This design was run with modified .lib files in place of the original ASAP7 PDK's. Gate delays, capacitances and power were changed (see the excerpt below), so these are not the results of the original ASAP7. The PDK's .lef, .gds and wire RC files are unchanged.

===== src/rtl/piso_pkg.sv =====
// Shared types and defaults for the parallel-in, serial-out transmitter.
// Build option: define PISO_PARITY_EN to append an even-parity bit to every frame.
package piso_pkg;

    typedef enum logic [1:0] {
        IDLE  = 2'd0,
        SHIFT = 2'd1,
        PAR   = 2'd2
    } piso_state_t;

    localparam int WIDTH_DEF     = 8;
    localparam int LSB_FIRST_DEF = 1;

    function automatic int cnt_w(input int width);
        return $clog2(width);
    endfunction

endpackage


===== src/rtl/piso_shift_core.sv =====
// WIDTH-bit load/shift register. dir_i=1 shifts right and presents bit 0,
// dir_i=0 shifts left and presents the top bit; vacated positions fill with 0.
module piso_shift_core
    import piso_pkg::*;
#(
    parameter int WIDTH = WIDTH_DEF
) (
    input  logic             clk,
    input  logic             rst,
    input  logic             load_i,
    input  logic             shift_i,
    input  logic             dir_i,
    input  logic [WIDTH-1:0] din_i,
    output logic             out_o
);

    logic [WIDTH-1:0] sr_q, sr_d;

    // Load wins over shift so a back-to-back word replaces the drained register.
    always_comb begin
        sr_d = sr_q;
        if (load_i)
            sr_d = din_i;
        else if (shift_i)
            sr_d = dir_i ? (sr_q >> 1) : (sr_q << 1);
    end

    always_ff @(posedge clk) begin
        if (rst)
            sr_q <= '0;
        else
            sr_q <= sr_d;
    end

    assign out_o = dir_i ? sr_q[0] : sr_q[WIDTH-1];

endmodule


===== src/rtl/piso_serializer.sv =====
// Parallel-in, serial-out transmitter with valid/ready load and frame markers.
// Build option: PISO_PARITY_EN adds a PAR state that sends even parity after the data bits.
module piso_serializer
    import piso_pkg::*;
#(
    parameter int WIDTH     = WIDTH_DEF,
    parameter int LSB_FIRST = LSB_FIRST_DEF
) (
    input  logic             clk,
    input  logic             rst,
    input  logic [WIDTH-1:0] din,
    input  logic             din_valid,
    output logic             din_ready,
    output logic             so,
    output logic             so_valid,
    output logic             so_first,
    output logic             so_last,
    output logic             busy
);

    localparam int              CNT_W    = (cnt_w(WIDTH) > 0) ? cnt_w(WIDTH) : 1;
    localparam logic [CNT_W-1:0] LAST_IDX = CNT_W'(WIDTH - 1);

    piso_state_t      state_q, state_d;
    logic [CNT_W-1:0] cnt_q, cnt_d;
    logic             so_valid_q, so_valid_d;
    logic             so_first_q, so_first_d;
    logic             so_last_q, so_last_d;
    logic             accept, final_bit, sr_out;
`ifdef PISO_PARITY_EN
    logic             par_q, par_d;
`endif

    assign final_bit = (state_q == SHIFT) && (cnt_q == LAST_IDX);

`ifdef PISO_PARITY_EN
    assign din_ready = !rst && ((state_q == IDLE) || (state_q == PAR));
`else
    assign din_ready = !rst && ((state_q == IDLE) || final_bit);
`endif

    assign accept = din_valid && din_ready;

    // State register, including the registered frame outputs.
    always_ff @(posedge clk) begin
        if (rst) begin
            state_q    <= IDLE;
            cnt_q      <= '0;
            so_valid_q <= 1'b0;
            so_first_q <= 1'b0;
            so_last_q  <= 1'b0;
`ifdef PISO_PARITY_EN
            par_q      <= 1'b0;
`endif
        end else begin
            state_q    <= state_d;
            cnt_q      <= cnt_d;
            so_valid_q <= so_valid_d;
            so_first_q <= so_first_d;
            so_last_q  <= so_last_d;
`ifdef PISO_PARITY_EN
            par_q      <= par_d;
`endif
        end
    end

    // Next-state logic.
    always_comb begin
        state_d = state_q;
        cnt_d   = cnt_q;
`ifdef PISO_PARITY_EN
        par_d   = accept ? ^din : par_q;
`endif
        unique case (state_q)
            IDLE: begin
                if (accept) begin
                    state_d = SHIFT;
                    cnt_d   = '0;
                end
            end
            SHIFT: begin
                if (final_bit) begin
                    cnt_d = '0;
`ifdef PISO_PARITY_EN
                    state_d = PAR;
`else
                    state_d = accept ? SHIFT : IDLE;
`endif
                end else begin
                    cnt_d = cnt_q + 1'b1;
                end
            end
            PAR: begin
                cnt_d   = '0;
                state_d = accept ? SHIFT : IDLE;
            end
            default: begin
                state_d = IDLE;
                cnt_d   = '0;
            end
        endcase
    end

    // Output logic: frame markers for the cycle after this edge.
    always_comb begin
        so_valid_d = (state_d != IDLE);
        so_first_d = accept;
`ifdef PISO_PARITY_EN
        so_last_d  = (state_d == PAR);
`else
        so_last_d  = (state_d == SHIFT) && (cnt_d == LAST_IDX);
`endif
    end

    piso_shift_core #(.WIDTH(WIDTH)) u_core (
        .clk     (clk),
        .rst     (rst),
        .load_i  (accept),
        .shift_i (state_q == SHIFT),
        .dir_i   (LSB_FIRST != 0),
        .din_i   (din),
        .out_o   (sr_out)
    );

    // Gated by so_valid so an aborted frame cannot leave stale data on the line.
`ifdef PISO_PARITY_EN
    assign so = so_valid_q && ((state_q == PAR) ? par_q : sr_out);
`else
    assign so = so_valid_q && sr_out;
`endif

    assign so_valid = so_valid_q;
    assign so_first = so_first_q;
    assign so_last  = so_last_q;
    assign busy     = so_valid_q;

endmodule

===== config.mk =====
export PLATFORM = asap7
export DESIGN_NAME = piso_serializer
export DESIGN_NICKNAME = d
export VERILOG_FILES = /design/src/rtl/piso_pkg.sv /design/src/rtl/piso_shift_core.sv /design/src/rtl/piso_serializer.sv
export SDC_FILE = /design/constraint.sdc
export NUM_CORES = 1
export LEC_CHECK = 0
export BC_NLDM_LIB_FILES = /design/modified/asap7sc7p5t_AO_RVT_FF_nldm_211120.lib /design/modified/asap7sc7p5t_INVBUF_RVT_FF_nldm_220122.lib /design/modified/asap7sc7p5t_OA_RVT_FF_nldm_211120.lib /design/modified/asap7sc7p5t_SIMPLE_RVT_FF_nldm_211120.lib /design/modified/asap7sc7p5t_SEQ_RVT_FF_nldm_220123.lib
export BUFFER_PORTS_ARGS = -buffer_cell BUFx4_ASAP7_75t_R
export CORE_MARGIN = 1
export CORE_UTILIZATION = 40
export CORNER = BC
export CTS_CLUSTER_DIAMETER = 10
export DETAILED_ROUTE_END_ITERATION = 8
export PLACE_DENSITY_LB_ADDON = 0.1
export SLEW_MARGIN = 0
export SYNTH_ARGS = -nofsm -noshare
export SYNTH_HDL_FRONTEND = slang
export SYNTH_SLANG_ARGS = --single-unit

===== constraint.sdc =====
# times in ps, capacitances in fF
create_clock -name clk -period 130 [get_ports clk]
set_clock_uncertainty 20 [all_clocks]
set_input_delay 6.5 -clock clk [delete_from_list [all_inputs] [get_ports clk]]
set_output_delay 6.5 -clock clk [all_outputs]
set_load 5 [all_outputs]

===== asap7_excerpts/config.mk =====
# From asap7/config.mk (excerpt)
# The design's config.mk overrides what is set with ?=.
export DONT_USE_CELLS          = *x1p*_ASAP7* *xp*_ASAP7*
export DONT_USE_CELLS          += SDF* ICG*
export MIN_ROUTING_LAYER       ?= M2
export MIN_CLK_ROUTING_LAYER   ?= M4
export MAX_ROUTING_LAYER       ?= M7

===== asap7_excerpts/tech.lef =====
# From asap7/lef/asap7_tech_1x_201209.lef (excerpt)
LAYER M2
  TYPE ROUTING ;
  DIRECTION HORIZONTAL ;
  WIDTH 0.018 ;
  PITCH 0.045 0.036 ;
END M2
LAYER M3
  TYPE ROUTING ;
  DIRECTION VERTICAL ;
  PITCH 0.036 ;
  WIDTH 0.018 ;
END M3
LAYER M4
  TYPE ROUTING ;
  DIRECTION HORIZONTAL ;
  PITCH 0.048 ;
  WIDTH 0.024 ;
END M4
LAYER M5
  TYPE ROUTING ;
  DIRECTION VERTICAL ;
  PITCH 0.048 ;
  WIDTH 0.024 ;
END M5
LAYER M6
  TYPE ROUTING ;
  DIRECTION HORIZONTAL ;
  PITCH 0.064 ;
  WIDTH 0.032 ;
END M6
LAYER M7
  TYPE ROUTING ;
  DIRECTION VERTICAL ;
  PITCH 0.064 ;
  WIDTH 0.032 ;
  TYPE ROUTING ;
  DIRECTION VERTICAL ;
END M7
# From asap7/lef/asap7sc7p5t_28_R_1x_220121a.lef (excerpt)
SITE asap7sc7p5t
  CLASS CORE ;
  SIZE 0.054 BY 0.270 ;
END asap7sc7p5t

===== asap7_excerpts/setRC.tcl =====
# From asap7/setRC.tcl (excerpt)
# kohm/um and fF/um, for estimates until the routed wires are extracted.
set_layer_rc -layer M2 -resistance 4.62311E-02 -capacitance 1.84542E-01
set_layer_rc -layer M3 -resistance 3.63251E-02 -capacitance 1.53955E-01
set_layer_rc -layer M4 -resistance 2.03083E-02 -capacitance 1.89434E-01
set_layer_rc -layer M5 -resistance 1.93005E-02 -capacitance 1.71593E-01
set_layer_rc -layer M6 -resistance 1.18619E-02 -capacitance 1.76146E-01
set_layer_rc -layer M7 -resistance 1.25311E-02 -capacitance 1.47030E-01
set_wire_rc -signal -resistance 3.23151E-02 -capacitance 1.73323E-01
set_wire_rc -clock -resistance 5.13971E-02 -capacitance 1.44549E-01

===== asap7_excerpts/modified/cells.lib =====
/* Modified .lib (not the original ASAP7 values) */
/* Excerpt of the modified library that the flow read. It holds, for a selection of cell families,
   the type with the most total area after synthesis (run 1). Some cells of the worst setup path
   after layout (run 1) are included. Some of that path's arcs have their delay table, with only the
   index points near the path's slews and loads. Where several tables fit an arc's edges, the
   slowest sets its delay; tables that set no delay on this path are left out. Further tables are
   examples, with their first few index points only. Units and nominal conditions, the same in each
   file, are given once. Everything else is left out. */
/* /design/modified/asap7sc7p5t_AO_RVT_FF_nldm_211120.lib (modified) */
library (asap7sc7p5t_AO_RVT_FF_nldm_211120) {
  delay_model : table_lookup;
  capacitive_load_unit (1,ff);
  leakage_power_unit : "1pW";
  time_unit : "1ps";
  voltage_unit : "1V";
  input_threshold_pct_fall : 50;
  input_threshold_pct_rise : 50;
  nom_voltage : 0.77;
  output_threshold_pct_fall : 50;
  output_threshold_pct_rise : 50;
  slew_lower_threshold_pct_fall : 10;
  slew_lower_threshold_pct_rise : 10;
  slew_upper_threshold_pct_fall : 90;
  slew_upper_threshold_pct_rise : 90;
  lu_table_template (delay_template_7x7_x1) {
    variable_1 : input_net_transition;
    variable_2 : total_output_net_capacitance;
  }
  power_lut_template (power_template_7x7_x1) {
    variable_1 : input_transition_time;
    variable_2 : total_output_net_capacitance;
  }
  cell (AO21x2_ASAP7_75t_R) {
    area : 0.10206;
    leakage_power () {
      value : 75.4714;
    }
    pin (Y) {
      direction : output;
      function : "(A1 * A2) + (B)";
      timing () {
        related_pin : "B";
        timing_sense : positive_unate;
        timing_type : combinational;
        when : "(!A1 * A2)";
        cell_rise (delay_template_7x7_x1) {
          index_1 ("5, 10, 20");
          index_2 ("1.44, 2.88");
          values ( \
            "8.0393, 9.57821", \
            "9.10935, 10.647", \
            "10.864, 12.4204" \
          );
        }
      }
      internal_power () {
        related_pin : "B";
        when : "(!A1 * !A2)";
        rise_power (power_template_7x7_x1) {
          index_1 ("5, 10, 20");
          index_2 ("1.44, 2.88");
          values ( \
            "0.262534, 0.275678", \
            "0.249233, 0.259337", \
            "0.251333, 0.254713" \
          );
        }
      }
    }
    pin (A1) {
      direction : input;
      capacitance : 0.619635;
    }
    pin (A2) {
      direction : input;
      capacitance : 0.635558;
    }
    pin (B) {
      direction : input;
      capacitance : 0.635811;
    }
  }
}
/* /design/modified/asap7sc7p5t_INVBUF_RVT_FF_nldm_220122.lib (modified) */
library (asap7sc7p5t_INVBUF_RVT_FF_nldm_211120) {
  lu_table_template (delay_template_7x7_x1) {
    variable_1 : input_net_transition;
    variable_2 : total_output_net_capacitance;
  }
  cell (BUFx12f_ASAP7_75t_R) {
    area : 0.26244;
    leakage_power () {
      value : 438.362;
    }
    pin (Y) {
      direction : output;
      function : "A";
    }
    pin (A) {
      direction : input;
      capacitance : 2.05538;
    }
  }
  cell (BUFx2_ASAP7_75t_R) {
    area : 0.0729;
    pin (Y) {
      direction : output;
      function : "A";
      timing () {
        related_pin : "A";
        timing_sense : positive_unate;
        timing_type : combinational;
        cell_rise (delay_template_7x7_x1) {
          index_1 ("5, 10");
          index_2 ("1.44, 2.88");
          values ( \
            "8.21312, 9.69331", \
            "9.2, 10.6764" \
          );
        }
      }
    }
    pin (A) {
      direction : input;
      capacitance : 0.455863;
    }
  }
  cell (INVx1_ASAP7_75t_R) {
    area : 0.04374;
    leakage_power () {
      value : 29.6807;
    }
    pin (Y) {
      direction : output;
      function : "!A";
      timing () {
        related_pin : "A";
        timing_sense : negative_unate;
        timing_type : combinational;
        cell_rise (delay_template_7x7_x1) {
          index_1 ("5, 10");
          index_2 ("0.72, 1.44, 2.88");
          values ( \
            "5.3025, 7.31871, 11.2668", \
            "6.81146, 9.03558, 12.9658" \
          );
        }
      }
    }
    pin (A) {
      direction : input;
      capacitance : 0.642693;
    }
  }
}
/* /design/modified/asap7sc7p5t_OA_RVT_FF_nldm_211120.lib (modified) */
library (asap7sc7p5t_OA_RVT_FF_nldm_211120) {
  lu_table_template (delay_template_7x7_x1) {
    variable_1 : input_net_transition;
    variable_2 : total_output_net_capacitance;
  }
  cell (OA211x2_ASAP7_75t_R) {
    area : 0.11664;
    pin (Y) {
      direction : output;
      function : "(A1 * B * C) + (A2 * B * C)";
      timing () {
        related_pin : "A2";
        timing_sense : positive_unate;
        timing_type : combinational;
        cell_fall (delay_template_7x7_x1) {
          index_1 ("10, 20, 40");
          index_2 ("1.44, 2.88");
          values ( \
            "27.3267, 30.5586", \
            "30.8754, 34.1076", \
            "37.4156, 40.6213" \
          );
        }
      }
    }
    pin (A1) {
      direction : input;
      capacitance : 0.579048;
    }
    pin (A2) {
      direction : input;
      capacitance : 0.610348;
    }
    pin (B) {
      direction : input;
      capacitance : 0.467608;
    }
    pin (C) {
      direction : input;
      capacitance : 0.478569;
    }
  }
  cell (OA21x2_ASAP7_75t_R) {
    area : 0.10206;
    leakage_power () {
      value : 62.7483;
    }
    pin (Y) {
      direction : output;
      function : "(A1 * B) + (A2 * B)";
    }
    pin (A1) {
      direction : input;
      capacitance : 0.661642;
    }
    pin (A2) {
      direction : input;
      capacitance : 0.693884;
    }
    pin (B) {
      direction : input;
      capacitance : 0.680863;
    }
  }
}
/* /design/modified/asap7sc7p5t_SIMPLE_RVT_FF_nldm_211120.lib (modified) */
library (asap7sc7p5t_SIMPLE_RVT_FF_nldm_250407) {
  lu_table_template (delay_template_7x7) {
    variable_1 : input_net_transition;
    variable_2 : total_output_net_capacitance;
  }
  power_lut_template (power_template_7x7) {
    variable_1 : input_transition_time;
    variable_2 : total_output_net_capacitance;
  }
  cell (AND2x2_ASAP7_75t_R) {
    area : 0.08748;
    cell_leakage_power : 88.6478;
    leakage_power () {
      value : 88.6478;
    }
    pin (Y) {
      direction : output;
      function : "(A * B)";
      timing () {
        related_pin : "A";
        timing_sense : positive_unate;
        timing_type : combinational;
        cell_rise (delay_template_7x7) {
          index_1 ("5, 10");
          index_2 ("1.44, 2.88, 5.76");
          values ( \
            "16.8588, 19.7455, 24.7251", \
            "17.984, 20.868, 25.8411" \
          );
        }
      }
    }
    pin (A) {
      direction : input;
      capacitance : 0.599459;
    }
    pin (B) {
      direction : input;
      capacitance : 0.611632;
    }
  }
  cell (NAND2x1_ASAP7_75t_R) {
    area : 0.08748;
    cell_leakage_power : 45.2741;
    leakage_power () {
      value : 45.2741;
    }
    pin (Y) {
      direction : output;
      function : "(!A) + (!B)";
      timing () {
        related_pin : "A";
        timing_sense : negative_unate;
        timing_type : combinational;
        cell_rise (delay_template_7x7) {
          index_1 ("5, 10");
          index_2 ("0.72, 1.44, 2.88");
          values ( \
            "5.27336, 6.6349, 9.28152", \
            "6.38791, 7.75758, 10.4222" \
          );
        }
      }
    }
    pin (A) {
      direction : input;
      capacitance : 1.18688;
    }
    pin (B) {
      direction : input;
      capacitance : 1.1886;
    }
  }
  cell (NOR3x1_ASAP7_75t_R) {
    area : 0.16038;
    cell_leakage_power : 34.4256;
    leakage_power () {
      value : 34.4256;
    }
    pin (Y) {
      direction : output;
      function : "(!A * !B * !C)";
      timing () {
        related_pin : "B";
        timing_sense : negative_unate;
        timing_type : combinational;
        cell_rise (delay_template_7x7) {
          index_1 ("10, 20");
          index_2 ("0.72, 1.44");
          values ( \
            "6.13631, 7.41559", \
            "7.16924, 8.69576" \
          );
        }
      }
      internal_power () {
        related_pin : "C";
        rise_power (power_template_7x7) {
          index_1 ("5, 10");
          index_2 ("0.72, 1.44, 2.88");
          values ( \
            "1.99655, 2.00293, 2.00593", \
            "1.98139, 1.9891, 1.9971" \
          );
        }
      }
    }
    pin (A) {
      direction : input;
      capacitance : 1.14818;
    }
    pin (B) {
      direction : input;
      capacitance : 1.11719;
    }
    pin (C) {
      direction : input;
      capacitance : 1.08576;
    }
  }
  cell (NOR3x2_ASAP7_75t_R) {
    area : 0.2916;
    pin (Y) {
      direction : output;
      function : "(!A * !B * !C)";
      timing () {
        related_pin : "C";
        timing_sense : negative_unate;
        timing_type : combinational;
        cell_fall (delay_template_7x7) {
          index_1 ("10, 20");
          index_2 ("1.44, 2.88, 5.76");
          values ( \
            "7.18751, 8.44636, 10.8242", \
            "9.11983, 10.461, 12.8682" \
          );
        }
      }
    }
    pin (A) {
      direction : input;
      capacitance : 2.32038;
    }
    pin (B) {
      direction : input;
      capacitance : 2.26835;
    }
    pin (C) {
      direction : input;
      capacitance : 2.1055;
    }
  }
  cell (OR3x1_ASAP7_75t_R) {
    area : 0.08748;
    cell_leakage_power : 50.2366;
    leakage_power () {
      value : 50.2366;
    }
    pin (Y) {
      direction : output;
      function : "(A) + (B) + (C)";
      timing () {
        related_pin : "A";
        timing_sense : positive_unate;
        timing_type : combinational;
        cell_rise (delay_template_7x7) {
          index_1 ("5, 10, 20");
          index_2 ("0.72, 1.44, 2.88");
          values ( \
            "6.98987, 8.44627, 11.1761", \
            "7.97454, 9.43278, 12.1678", \
            "9.31952, 10.7988, 13.5712" \
          );
        }
      }
    }
    pin (A) {
      direction : input;
      capacitance : 0.594862;
    }
    pin (B) {
      direction : input;
      capacitance : 0.558;
    }
    pin (C) {
      direction : input;
      capacitance : 0.588104;
    }
  }
  cell (XOR2x2_ASAP7_75t_R) {
    area : 0.16038;
    cell_leakage_power : 116.713;
    leakage_power () {
      value : 116.713;
    }
    pin (Y) {
      direction : output;
      function : "(A * !B) + (!A * B)";
      timing () {
        related_pin : "A";
        timing_sense : non_unate;
        timing_type : combinational;
        cell_rise (delay_template_7x7) {
          index_1 ("5, 10");
          index_2 ("1.44, 2.88, 5.76");
          values ( \
            "23.4709, 26.0977, 30.5693", \
            "24.9618, 27.5928, 32.0635" \
          );
        }
      }
    }
    pin (A) {
      direction : input;
      capacitance : 0.886285;
    }
    pin (B) {
      direction : input;
      capacitance : 0.962749;
    }
  }
}
/* /design/modified/asap7sc7p5t_SEQ_RVT_FF_nldm_220123.lib (modified) */
library (asap7sc7p5t_SEQ_RVT_FF_nldm_220123) {
  lu_table_template (delay_template_7x7) {
    variable_1 : input_net_transition;
    variable_2 : total_output_net_capacitance;
  }
  power_lut_template (passive_power_template_7x1) {
    variable_1 : input_transition_time;
  }
  cell (DFFHQNx1_ASAP7_75t_R) {
    area : 0.2916;
    leakage_power () {
      value : 85.8979;
    }
    pin (QN) {
      direction : output;
      function : "IQN";
      timing () {
        related_pin : "CLK";
        timing_sense : non_unate;
        timing_type : rising_edge;
        cell_rise (delay_template_7x7) {
          index_1 ("5, 10, 20");
          index_2 ("1.44, 2.88, 5.76");
          values ( \
            "24.8478, 28.497, 34.6052", \
            "25.8749, 29.5284, 35.6502", \
            "27.6208, 31.2694, 37.3785" \
          );
        }
      }
    }
    pin (CLK) {
      direction : input;
      capacitance : 0.51679;
      internal_power () {
        when : "(!D * !QN)";
        fall_power (passive_power_template_7x1) {
          index_1 ("5, 10, 20");
          values ( \
            "1.24819, 1.23812, 1.22915" \
          );
        }
      }
    }
    pin (D) {
      direction : input;
      capacitance : 0.615136;
    }
    ff (IQN,IQNN) {
      clocked_on : "CLK";
      next_state : "!D";
    }
  }
}

Results with the modified .lib:
# ---- Cells and area after synthesis (run 1), for the excerpt's cell types
# lib_cell count area_um2
set synth_cells_by_type {}
lappend synth_cells_by_type {DFFHQNx1 14 4.082}
lappend synth_cells_by_type {AO21x2 8 0.816}
lappend synth_cells_by_type {NOR3x1 5 0.802}
lappend synth_cells_by_type {NOR3x2 2 0.583}
lappend synth_cells_by_type {AND2x2 6 0.525}
lappend synth_cells_by_type {INVx1 7 0.306}
lappend synth_cells_by_type {OA21x2 3 0.306}
lappend synth_cells_by_type {BUFx12f 1 0.262}
lappend synth_cells_by_type {OA211x2 2 0.233}
lappend synth_cells_by_type {OR3x1 2 0.175}
lappend synth_cells_by_type {XOR2x2 1 0.160}
lappend synth_cells_by_type {NAND2x1 1 0.087}
lappend synth_cells_by_type {BUFx2 1 0.073}
lappend synth_cells_by_type {{other types (12)} 23 2.304}
lappend synth_cells_by_type {{all cells} 76 10.716}

# ---- Slew, load and delay along the final worst setup path (run 1)
# Extracted parasitics: loads include the wires, and delays are computed at the effective capacitance, not at the whole load.
dict set report layout_launch {
  path_type {flip-flop to flip-flop}
  launch_clock_arrival_ps 18.5
}
# lib_cell pins edge_in_out input_wire_delay_ps input_slew_ps output_load_fF arc_delay_ps
set layout_path_arcs {}
lappend layout_path_arcs {DFFHQNx1 {CLK -> QN} {rise -> rise} 0.0 10.9 2.73 29.2}
lappend layout_path_arcs {NOR3x2 {C -> Y} {rise -> fall} 0.2 17.0 2.31 9.3}
lappend layout_path_arcs {OA211x2 {A2 -> Y} {fall -> fall} 0.1 10.3 1.16 26.8}
lappend layout_path_arcs {BUFx3 {A -> Y} {fall -> fall} 0.1 12.0 8.35 12.8}
lappend layout_path_arcs {NOR3x1 {B -> Y} {fall -> rise} 1.4 12.5 0.73 6.4}
lappend layout_path_arcs {AO21x2 {B -> Y} {rise -> rise} 0.1 9.1 0.55 7.9}
lappend layout_path_arcs {BUFx2 {A -> Y} {rise -> rise} 0.0 4.0 0.66 7.2}
dict set report layout_path_end {
  arrival_ps 120.1
  required_time_ps 123.5
  setup_slack_ps 3.3
}

Results with the modified .lib:
==> results.cfg, run 1 <==
[yosys]
ys_top_cells_by_area = DFFHQNx1 (38%), AO21x2 (7.6%), NOR3x1 (7.5%)
synth_cell_types = 25
synth_top_area_cell = DFFHQNx1
ys_warn_count = 1
ys_seq_elements = 14
synth_area_per_cell_um2 = 0.141
synthCells = 76
synth_area_um2 = 10.7
syn_nets = 87
yosysTopAreaCellShare_pct = 38.1
yosysSeqAreaShare_pct = 38.1

[placed_design]
dp_hpwl_um = 123
pre_cts_slack_ps = 8.55
placed_area_um2 = 13.2
place.gp.congestion = 0.469
numPortBuffers = 16

[power_and_ir_drop]
power.total_uw = 574
worst_ir_drop_vdd_mv = 15.0
power_leakage_uw = 0.00687
pwr_density_cell_nw_per_um2 = 36800

[cts]
cts_hold_buf = 30
cts_sinks = 14
post-cts-setup-buffers = 0
cts_resized = 0
ctsLongestPathBuffers = 2
clock-root-buffer = BUFx2
cts_tree = built
numCtsBuffers = 3
clk_pin_slew_ps = 11
ctsHtreeMaxLevel = 1
clk_latency_ps = 19

[min_path]
hold_class = in -> reg
min_to = cnt_q[2]
hold_path_depth = 5
min_from = rst

[detailed_routing]
avgViaCountPerCell = 5.04
ant_nets = 0
wl_per_cell_um = 1.12
vias = 822
initialDrtViolationCount = 17
first_pass_iters = 2
totalWireLength_um = 182
drc = 0

[floorplan]
num_io_pins = 17
core_area_um2 = 24.9
dieArea_um2 = 51.5
die_w_um = 7.18
num_rows = 18
die_h_um = 7.18
start_util_pct = 43.0

[sta]
timing.setup.tns_ps = 0
setup_viol = 0
timing_hold_violations_final = 0
fmaxAchievable_ghz = 7.90
tightest_slew_ps = 24.2
period_share_pct = 97.4
slew_violations = 0
max_slew_margin_pct = 92.4
worst_slack_ps = 3.35
rsz0062_at_grt = no
layout_min_cycle_time_ps = 127
fin_hold_ws_ps = 0.634

[run]
drv_cap = 0

[critical_path]
crit_path_start_kind = flop
critPathLaunch = cnt_q[1]
rrSetupSlack_ps = 3
cp.required_ps = 123
r2r-end = u_core.sr_q[5]
crit_type = reg -> reg
cp.arrival_ps = 120
crit_path_end_kind = flop
timing.critical_path.fanout_max = 9
r2r_start = cnt_q[1]
r2r_cells = 6

[global_routing]
overflow = 0
grt_pass1_wl_um = 324
grt_usage_pct = 5.02
grt_pass1_vias = 820
grt_max_degree = 12

[finish]
layout.nets = 140
multi_input_area_um2 = 5.28
syn_to_final_growth_pct = 45.4
seqCellArea_um2 = 4.08
post_route_cells_drive_above_1_share_pct = 63.8
num_antenna_cells = 0
design_area_um2 = 15.6
nFillCells = 154

[run_status]
outcome = complete, no violations
==> synth_stat cells, drive strengths merged <==
cell and count:
NOR2 5, OR5 1, OR3 2, OA21 3
INV 9, AO21 15, NAND2 1, AOI21 1
AO32 1, DFFHQN 14, BUF 6, OA211 2
NOR3 7, AND4 1, AND2 6, XOR2 1
AND3 1
==> report_power, final <==
group	leakage [µW]	switching, µW	total [µW]	internal [µW]
combinational	0.00547	45.2	161	116
sequential	0.00129	7.46	312	305
clock	0.000110	46.3	101	54.6
==> metal layers <==
| metal | GRT usage (%) | up-vias | wire [µm] |
|---|---|---|---|
| M2 | 10.0 | 423 | 76 |
| M6 | 0 | 0 | 0 |
| M3 | 10.3 | 35 | 85 |
| M1 | - | 354 | - |
| M7 | 0 | - | 0 |
| M5 | 2.20 | 0 | 7 |
| M4 | 1.99 | 10 | 13 |
==> worst max-delay path, stage by stage (launching register included) <==
cell and delay (ps):
DFFHQNx1 29, NOR3x2 9, OA211x2 27, BUFx3 13, NOR3x1 6, AO21x2 8, BUFx2 7
==> worst max-delay path by stage <==
stage	endpoint	slack (ps)	cells after the start
after floorplan	u_core.sr_q[2]	0.3	6
after global placement	u_core.sr_q[5]	9	5
after detailed placement	u_core.sr_q[4]	9	5
after CTS	u_core.sr_q[6]	5	4
final	u_core.sr_q[5]	3	6
after global routing	u_core.sr_q[4]	1	6
==> layout by cell type, fill, tap and decap left out <==
master,n
OA21x2,3
NAND2x1,1
BUFx3,8
DFFHQNx1,14
AO32x1,1
BUFx4,16
NOR3x1,5
BUFx2,33
AO21x2,8
INVx1,7
XOR2x2,1
AND3x1,1
NOR2x1,5
AND4x1,1
OR3x1,2
OR5x1,1
AOI21x1,1
INVx2,1
AND2x2,6
NOR3x2,2
INVx3,1
OA211x2,2
AO21x1,7
==> kinds of logic (layout without fill, tap and decap cells) <==
group                  Yosys count  count (layout)  share of synthesized area [%]
XOR/XNOR                         1               1                           1.50
buffers and inverters           15              66                           12.7
AO/OA/AOI/OAI                   22              22                           20.5
AND/OR/NAND/NOR                 24              24                           27.2
flip-flops                      14              14                           38.1
==> area by class of cell <==
cell class / count / area share, %
clock buffers: 3 / 1.40
flip-flops and latches: 14 / 26.2
multi-input cells: 47 / 33.9
inverters: 9 / 2.81
repair buffers: 54 / 29.0
well taps: 36 / 6.74
==> flip-flops by register name (all words and copies together) (netlist names) <==
name         count
u_core.sr_q      8
cnt_q            3
busy             1
so_first         1
so_last          1
==> through the flow <==
| step | instances | utilization (%) |
|---|---|---|
| 3_3_place_gp | 130 | 52.9 |
| 3_5_place_dp | 130 | 52.9 |
| 4_1_cts | 163 | 62.5 |
| 2_1_floorplan | 76 | - |
| 5_1_grt | 163 | 62.5 |
| 6_report | 163 | 62.5 |
(Power assumes the default switching activity.)
==> run 2, diff against run 1 <==
REMOVE_ABC_BUFFERS = 1   (was unset)
Results with the modified .lib:
==> run 2 against run 1 <==
Fmax increased by 1.4%. Non-clock buffer count increased by 1. Critical path depth unchanged. Core utilization increased by 1.2 points. First-iteration DRC count decreased by 71%. Worst hold slack improved by 0.19 ps. Via count increased by 1.6%. Critical path type unchanged. Largest cell class unchanged.
==> results.cfg, run 2 (synthesized netlist as in run 1, its figures left out) <==
[run_status]
outcome = complete, no violations

[placed_design]
place.gp.congestion = 0.473
dp_hpwl_um = 122
pre_cts_slack_ps = 6.38
dp.cells = 130
numPortBuffers = 16

[finish]
reg_top3 = u_core.sr_q: 8 flops, cnt_q: 3 flops
largest_register_ffs = 8
layout_commonest_cell = BUFx2
regMostFlops = u_core.sr_q
final_util_pct = 63.7
post_route_cells_drive_above_1_share_pct = 65.1
nFillCells = 134
layout.nets = 141
final_cells = 165
final_cell_mix = BUFx2 (34), BUFx4 (16), DFFHQNx1 (13)
syn_to_final_growth_pct = 48.2
num_antenna_cells = 0

[floorplan]
num_io_pins = 17
core_area_um2 = 24.9
die_h_um = 7.18
num_rows = 18
dieArea_um2 = 51.5
start_util_pct = 43.0
die_w_um = 7.18

[cts]
clock-root-buffer = BUFx2
clk_pin_slew_ps = 13
clk_latency_ps = 20
cts_sinks = 14
ctsHtreeMaxLevel = 1
post-cts-setup-buffers = 0
ctsLongestPathBuffers = 2
cts_tree = built
numCtsBuffers = 3

[detailed_routing]
ant_nets = 0
totalWireLength_um = 187
first_pass_iters = 2
vias = 835
initialDrtViolationCount = 5
wl_per_cell_um = 1.13
avgViaCountPerCell = 5.06
drc = 0

[power_and_ir_drop]
power_leakage_uw = 0.00708
pwr_density_cell_nw_per_um2 = 39400
worst_ir_drop_vdd_mv = 16.3

[critical_path]
slowest_delay_ps = 30
cp_slowest_cell = DFFHQNx1
r2r_start = cnt_q[0]
cp_num_cells = 6
cp.arrival_ps = 121
crit_family = compound AO/OA/AOI/OAI gates
crit_path_end_kind = flop
r2r-end = u_core.sr_q[5]
endpoint = u_core.sr_q[5]
cp.required_ps = 126
path_cells = NOR3x2 > OA211x2 > BUFx6f > NOR3x1 > AO21x2 > BUFx2
critPathLaunch = cnt_q[0]
rrSetupSlack_ps = 5
path_buf_inv = 2
crit_type = reg -> reg
crit_path_start_kind = flop
r2r_cells = 6
timing.critical_path.fanout_max = 13

[sta]
max_slew_margin_pct = 93.4
setup_viol = 0
timing_hold_violations_final = 0
timing.setup.tns_ps = 0
fmaxAchievable_ghz = 8.00
slew_violations = 0
layout_min_cycle_time_ps = 125
tightest_slew_ps = 21.1
period_share_pct = 96.1
rsz0062_at_grt = no
worst_slack_ps = 5.07

[min_path]
hold_class = in -> reg

[global_routing]
grt_pass1_wl_um = 331
overflow = 0
grt_usage_pct = 5.07
grt_max_degree = 14
grt_pass1_vias = 891

[run]
drv_cap = 0
==> run 2: final cells by class <==
type / instances / area (µm²) / share of cell area (%)
clock buffers: 4 / 0.365 / 2.30
repair buffers: 55 / 4.65 / 29.3
flip-flops and latches: 14 / 4.10 / 25.8
inverters: 9 / 0.437 / 2.75
multi-input cells: 47 / 5.28 / 33.2
well taps: 36 / 1.05 / 6.61
==> run 2: metal layers <==
layer,vias up,routed length [µm],GRT usage [%]
M7,-,0,0
M6,0,0,0
M2,435,70,9.06
M4,12,11,2.15
M5,0,11,2.62
M3,31,93,10.9
M1,357,-,-
==> run 2: how the worst min path moves through the flow <==
stage	startpoint	to	slack [ps]	cells after the start
floorplan	rst	cnt_q[2]	-17	1
global placement	din[3]	u_core.sr_q[3]	1	2
detailed placement	din[5]	u_core.sr_q[5]	1	2
CTS	din[5]	u_core.sr_q[5]	0.9	5
global route	din[5]	u_core.sr_q[5]	0.9	5
finish	din[5]	u_core.sr_q[5]	0.8	5
==> run 2: worst min-delay path, stage by stage <==
cell and delay, ps:
BUFx2 7, BUFx4 10, BUFx2 7, AO21x2 10, BUFx2 7
==> run 2: repair_timing <==
| item | 4_1_cts | 5_1_grt |
|---|---|---|
| endpoints found under the hold margin | 13 | 0 |
| hold buffers | 31 | 0 |
| setup endpoints to repair | 0 | 1 |
| gates resized for setup | 0 | 1 |
==> run 2: per-stage QoR <==
stage / hold slack, ps / instance area (µm²) / power, µW
floorplan: -17.1 / 9.80 / 399
global placement: 1.11 / 13.2 / 447
detailed placement: 1.15 / 13.2 / 447
CTS: 0.872 / 15.9 / 625
global route: 0.902 / 15.9 / 635
finish: 0.825 / 15.9 / 626
==> run 2: where the power goes <==
part           switching [µW]  internal, µW  leakage, µW  total, µW
Combinational            43.6           113      0.00555        156
Clock                    55.7           101     0.000219        156
Sequential               8.43           305      0.00131        313
==> run 3, diff against run 2 <==
ABC_AREA = 1   (was unset)
Results with the modified .lib:
==> run 3 against run 2 <==
Synthesized area grew 12%. Non-clock buffer count decreased by 5. Worst hold slack better by 0.95 ps. Sequential power decreased by 4%. Largest power group unchanged. Synthesized cell count is 34% higher. Count of clock-buffer cells in the layout unchanged. Wire length rose by 12%. Combinational power is 18% lower. Global-route usage up 0.079 points. Largest cell class unchanged.
==> results.cfg, run 3 <==
[run_status]
outcome = complete, no violations

[critical_path]
crit_path_end_kind = flop
crit_path_start_kind = flop
crit_family = simple AND/OR/NAND/NOR gates
slowest_delay_ps = 31
path_buf_inv = 1
cp_slowest_cell = DFFHQNx1
crit_type = reg -> reg
path_cells = NOR2x2 > AOI21x1 > NOR2x2 > NAND2x2 > NOR2x1 > NOR2x1 > AOI21x1 > BUFx2
timing.critical_path.fanout_max = 9
cp.required_ps = 126
cp.arrival_ps = 123

[finish]
syn_to_final_growth_pct = 43.3
design_area_um2 = 17.2
post_route_cells_drive_above_1_share_pct = 41.4
num_antenna_cells = 0
layout_commonest_cell = BUFx2
regMostFlops = u_core.sr_q
layout.nets = 164
reg_top3 = u_core.sr_q: 8 flops, cnt_q: 3 flops
largest_register_ffs = 8
final_cell_mix = BUFx2 (34), NOR2x1 (30), INVx1 (21)

[global_routing]
overflow = 0
grt_pass1_vias = 922
grt_usage_pct = 5.15
grt_max_degree = 13
grt_pass1_wl_um = 377

[cts]
clk_pin_slew_ps = 13
cts_resized = 0
cts_tree = built
numCtsBuffers = 3
cts_sinks = 14
clk_latency_ps = 20
ctsLongestPathBuffers = 2
clock-root-buffer = BUFx2
ctsHtreeMaxLevel = 1

[placed_design]
pre_cts_slack_ps = 8.04
numPortBuffers = 16
dp_hpwl_um = 138
placed_area_um2 = 14.6
place.gp.congestion = 0.458

[floorplan]
core_area_um2 = 29.5
die_w_um = 7.48
num_rows = 20
die_h_um = 7.48
dieArea_um2 = 56.0
start_util_pct = 40.8
num_io_pins = 17

[detailed_routing]
drc = 0
initialDrtViolationCount = 15
vias = 885
first_pass_iters = 2
avgViaCountPerCell = 4.61
totalWireLength_um = 210
wl_per_cell_um = 1.09
ant_nets = 0

[sta]
fin_hold_ws_ps = 1.77
slew_violations = 0
layout_min_cycle_time_ps = 126
tightest_slew_ps = 35.6
period_share_pct = 97.2
timing_hold_violations_final = 0
rsz0062_at_grt = no
setup_viol = 0
fmaxAchievable_ghz = 7.91
max_slew_margin_pct = 88.9
worst_slack_ps = 3.62

[run]
drv_cap = 0

[yosys]
synth_top_area_cell = DFFHQNx1
async_reset_ff_share_pct = 0
synth_common_cells = NOR2x1 (30), INVx1 (21), DFFHQNx1 (14)
synth_comb_area_leader = simple AND/OR/NAND/NOR gates
yosysMostFrequentCell = NOR2x1
ys_top_cells_by_area = DFFHQNx1 (34%), NOR2x1 (22%), AOI21x1 (11%)
yosysSeqAreaShare_pct = 33.9
synth_xor_area_share_pct = 0
synth_area_um2 = 12.0
ys_warn_count = 1
synthCells = 102
synth_cell_types = 17
ys.flop_type = DFFHQNx1
synth-compound-area-share_pct = 16.2
yosysTopAreaCellShare_pct = 33.9
synth-simple-area-share_pct = 37.1
ys_seq_elements = 14
synth_area_per_cell_um2 = 0.118
synth-adder-area-share_pct = 0

[power_and_ir_drop]
combPwrFrac_pct = 21.8
pwr-share-clk_pct = 26.8
seqPwrFrac_pct = 51.3
worst_ir_drop_vdd_mv = 15.5
switching_share_pct = 19.3
pwr_density_cell_nw_per_um2 = 34000
p_int_uw = 473
power_leakage_uw = 0.00687
p_switching_uw = 113

[min_path]
hold_class = in -> reg
==> run 3: worst paths after layout <==
path              from        endpoint  slack (ps)  depth (start not counted)
min          din_valid        so_first           2                          5
max reg2reg   cnt_q[0]  u_core.sr_q[2]           4                          8
max           cnt_q[0]  u_core.sr_q[2]           4                          8
min reg2reg   cnt_q[2]         so_last          12                          2
==> run 3: kinds of logic after synthesis <==
| family | count (synthesis) |
|---|---|
| DFF | 14 |
| AOI/OAI and AO/OA | 16 |
| buffers and inverters | 27 |
| and+or+nand+nor | 45 |
==> run 3: layer usage <==
layer  vias up  GRT usage, %  wire length, µm
M3          24          10.3              102
M5           0          1.41                6
M1         399             -                -
M6           0             0                0
M7           -             0                0
M4          12          2.54               12
M2         450          10.8               88
==> run 3: final cells by class <==
class,instances,area (µm²)
clock buffer,4,0.365
fill,167,12.2
inverter,23,1.05
multi-input combinational,61,6.42
sequential,14,4.08
tap,40,1.17
timing repair buffer,50,4.16
==> run 3: worst min-delay path: stages <==
cell and delay (ps):
BUFx2 7, BUFx4 11, INVx1 8, NOR3x2 7
BUFx3 10
==> run 3: repair_timing <==
item	in CTS	in global routing
setup buffers	0	0
hold buffers	30	1
hold endpoints to repair	14	1
setup endpoints to repair	0	0
==> run 3: stage by stage <==
step	util (%)	power, µW	setup TNS (ps)	instances
6_report	58.5	586	0	192
5_1_grt	58.5	596	0	192
4_1_cts	58.3	586	0	191
3_5_place_dp	49.6	409	0	157
3_3_place_gp	49.6	408	0	157
2_1_floorplan	-	366	-69.9	98
==> run 3: power by group through the flow <==
stage / logic, µW / registers (µW) / clock network, µW
after floorplan: 55.3 / 311 / 0
after global placement: 99.1 / 309 / 0
after detailed placement: 99.6 / 309 / 0
after global routing: 132 / 301 / 163
after CTS: 127 / 301 / 158
final: 128 / 301 / 157
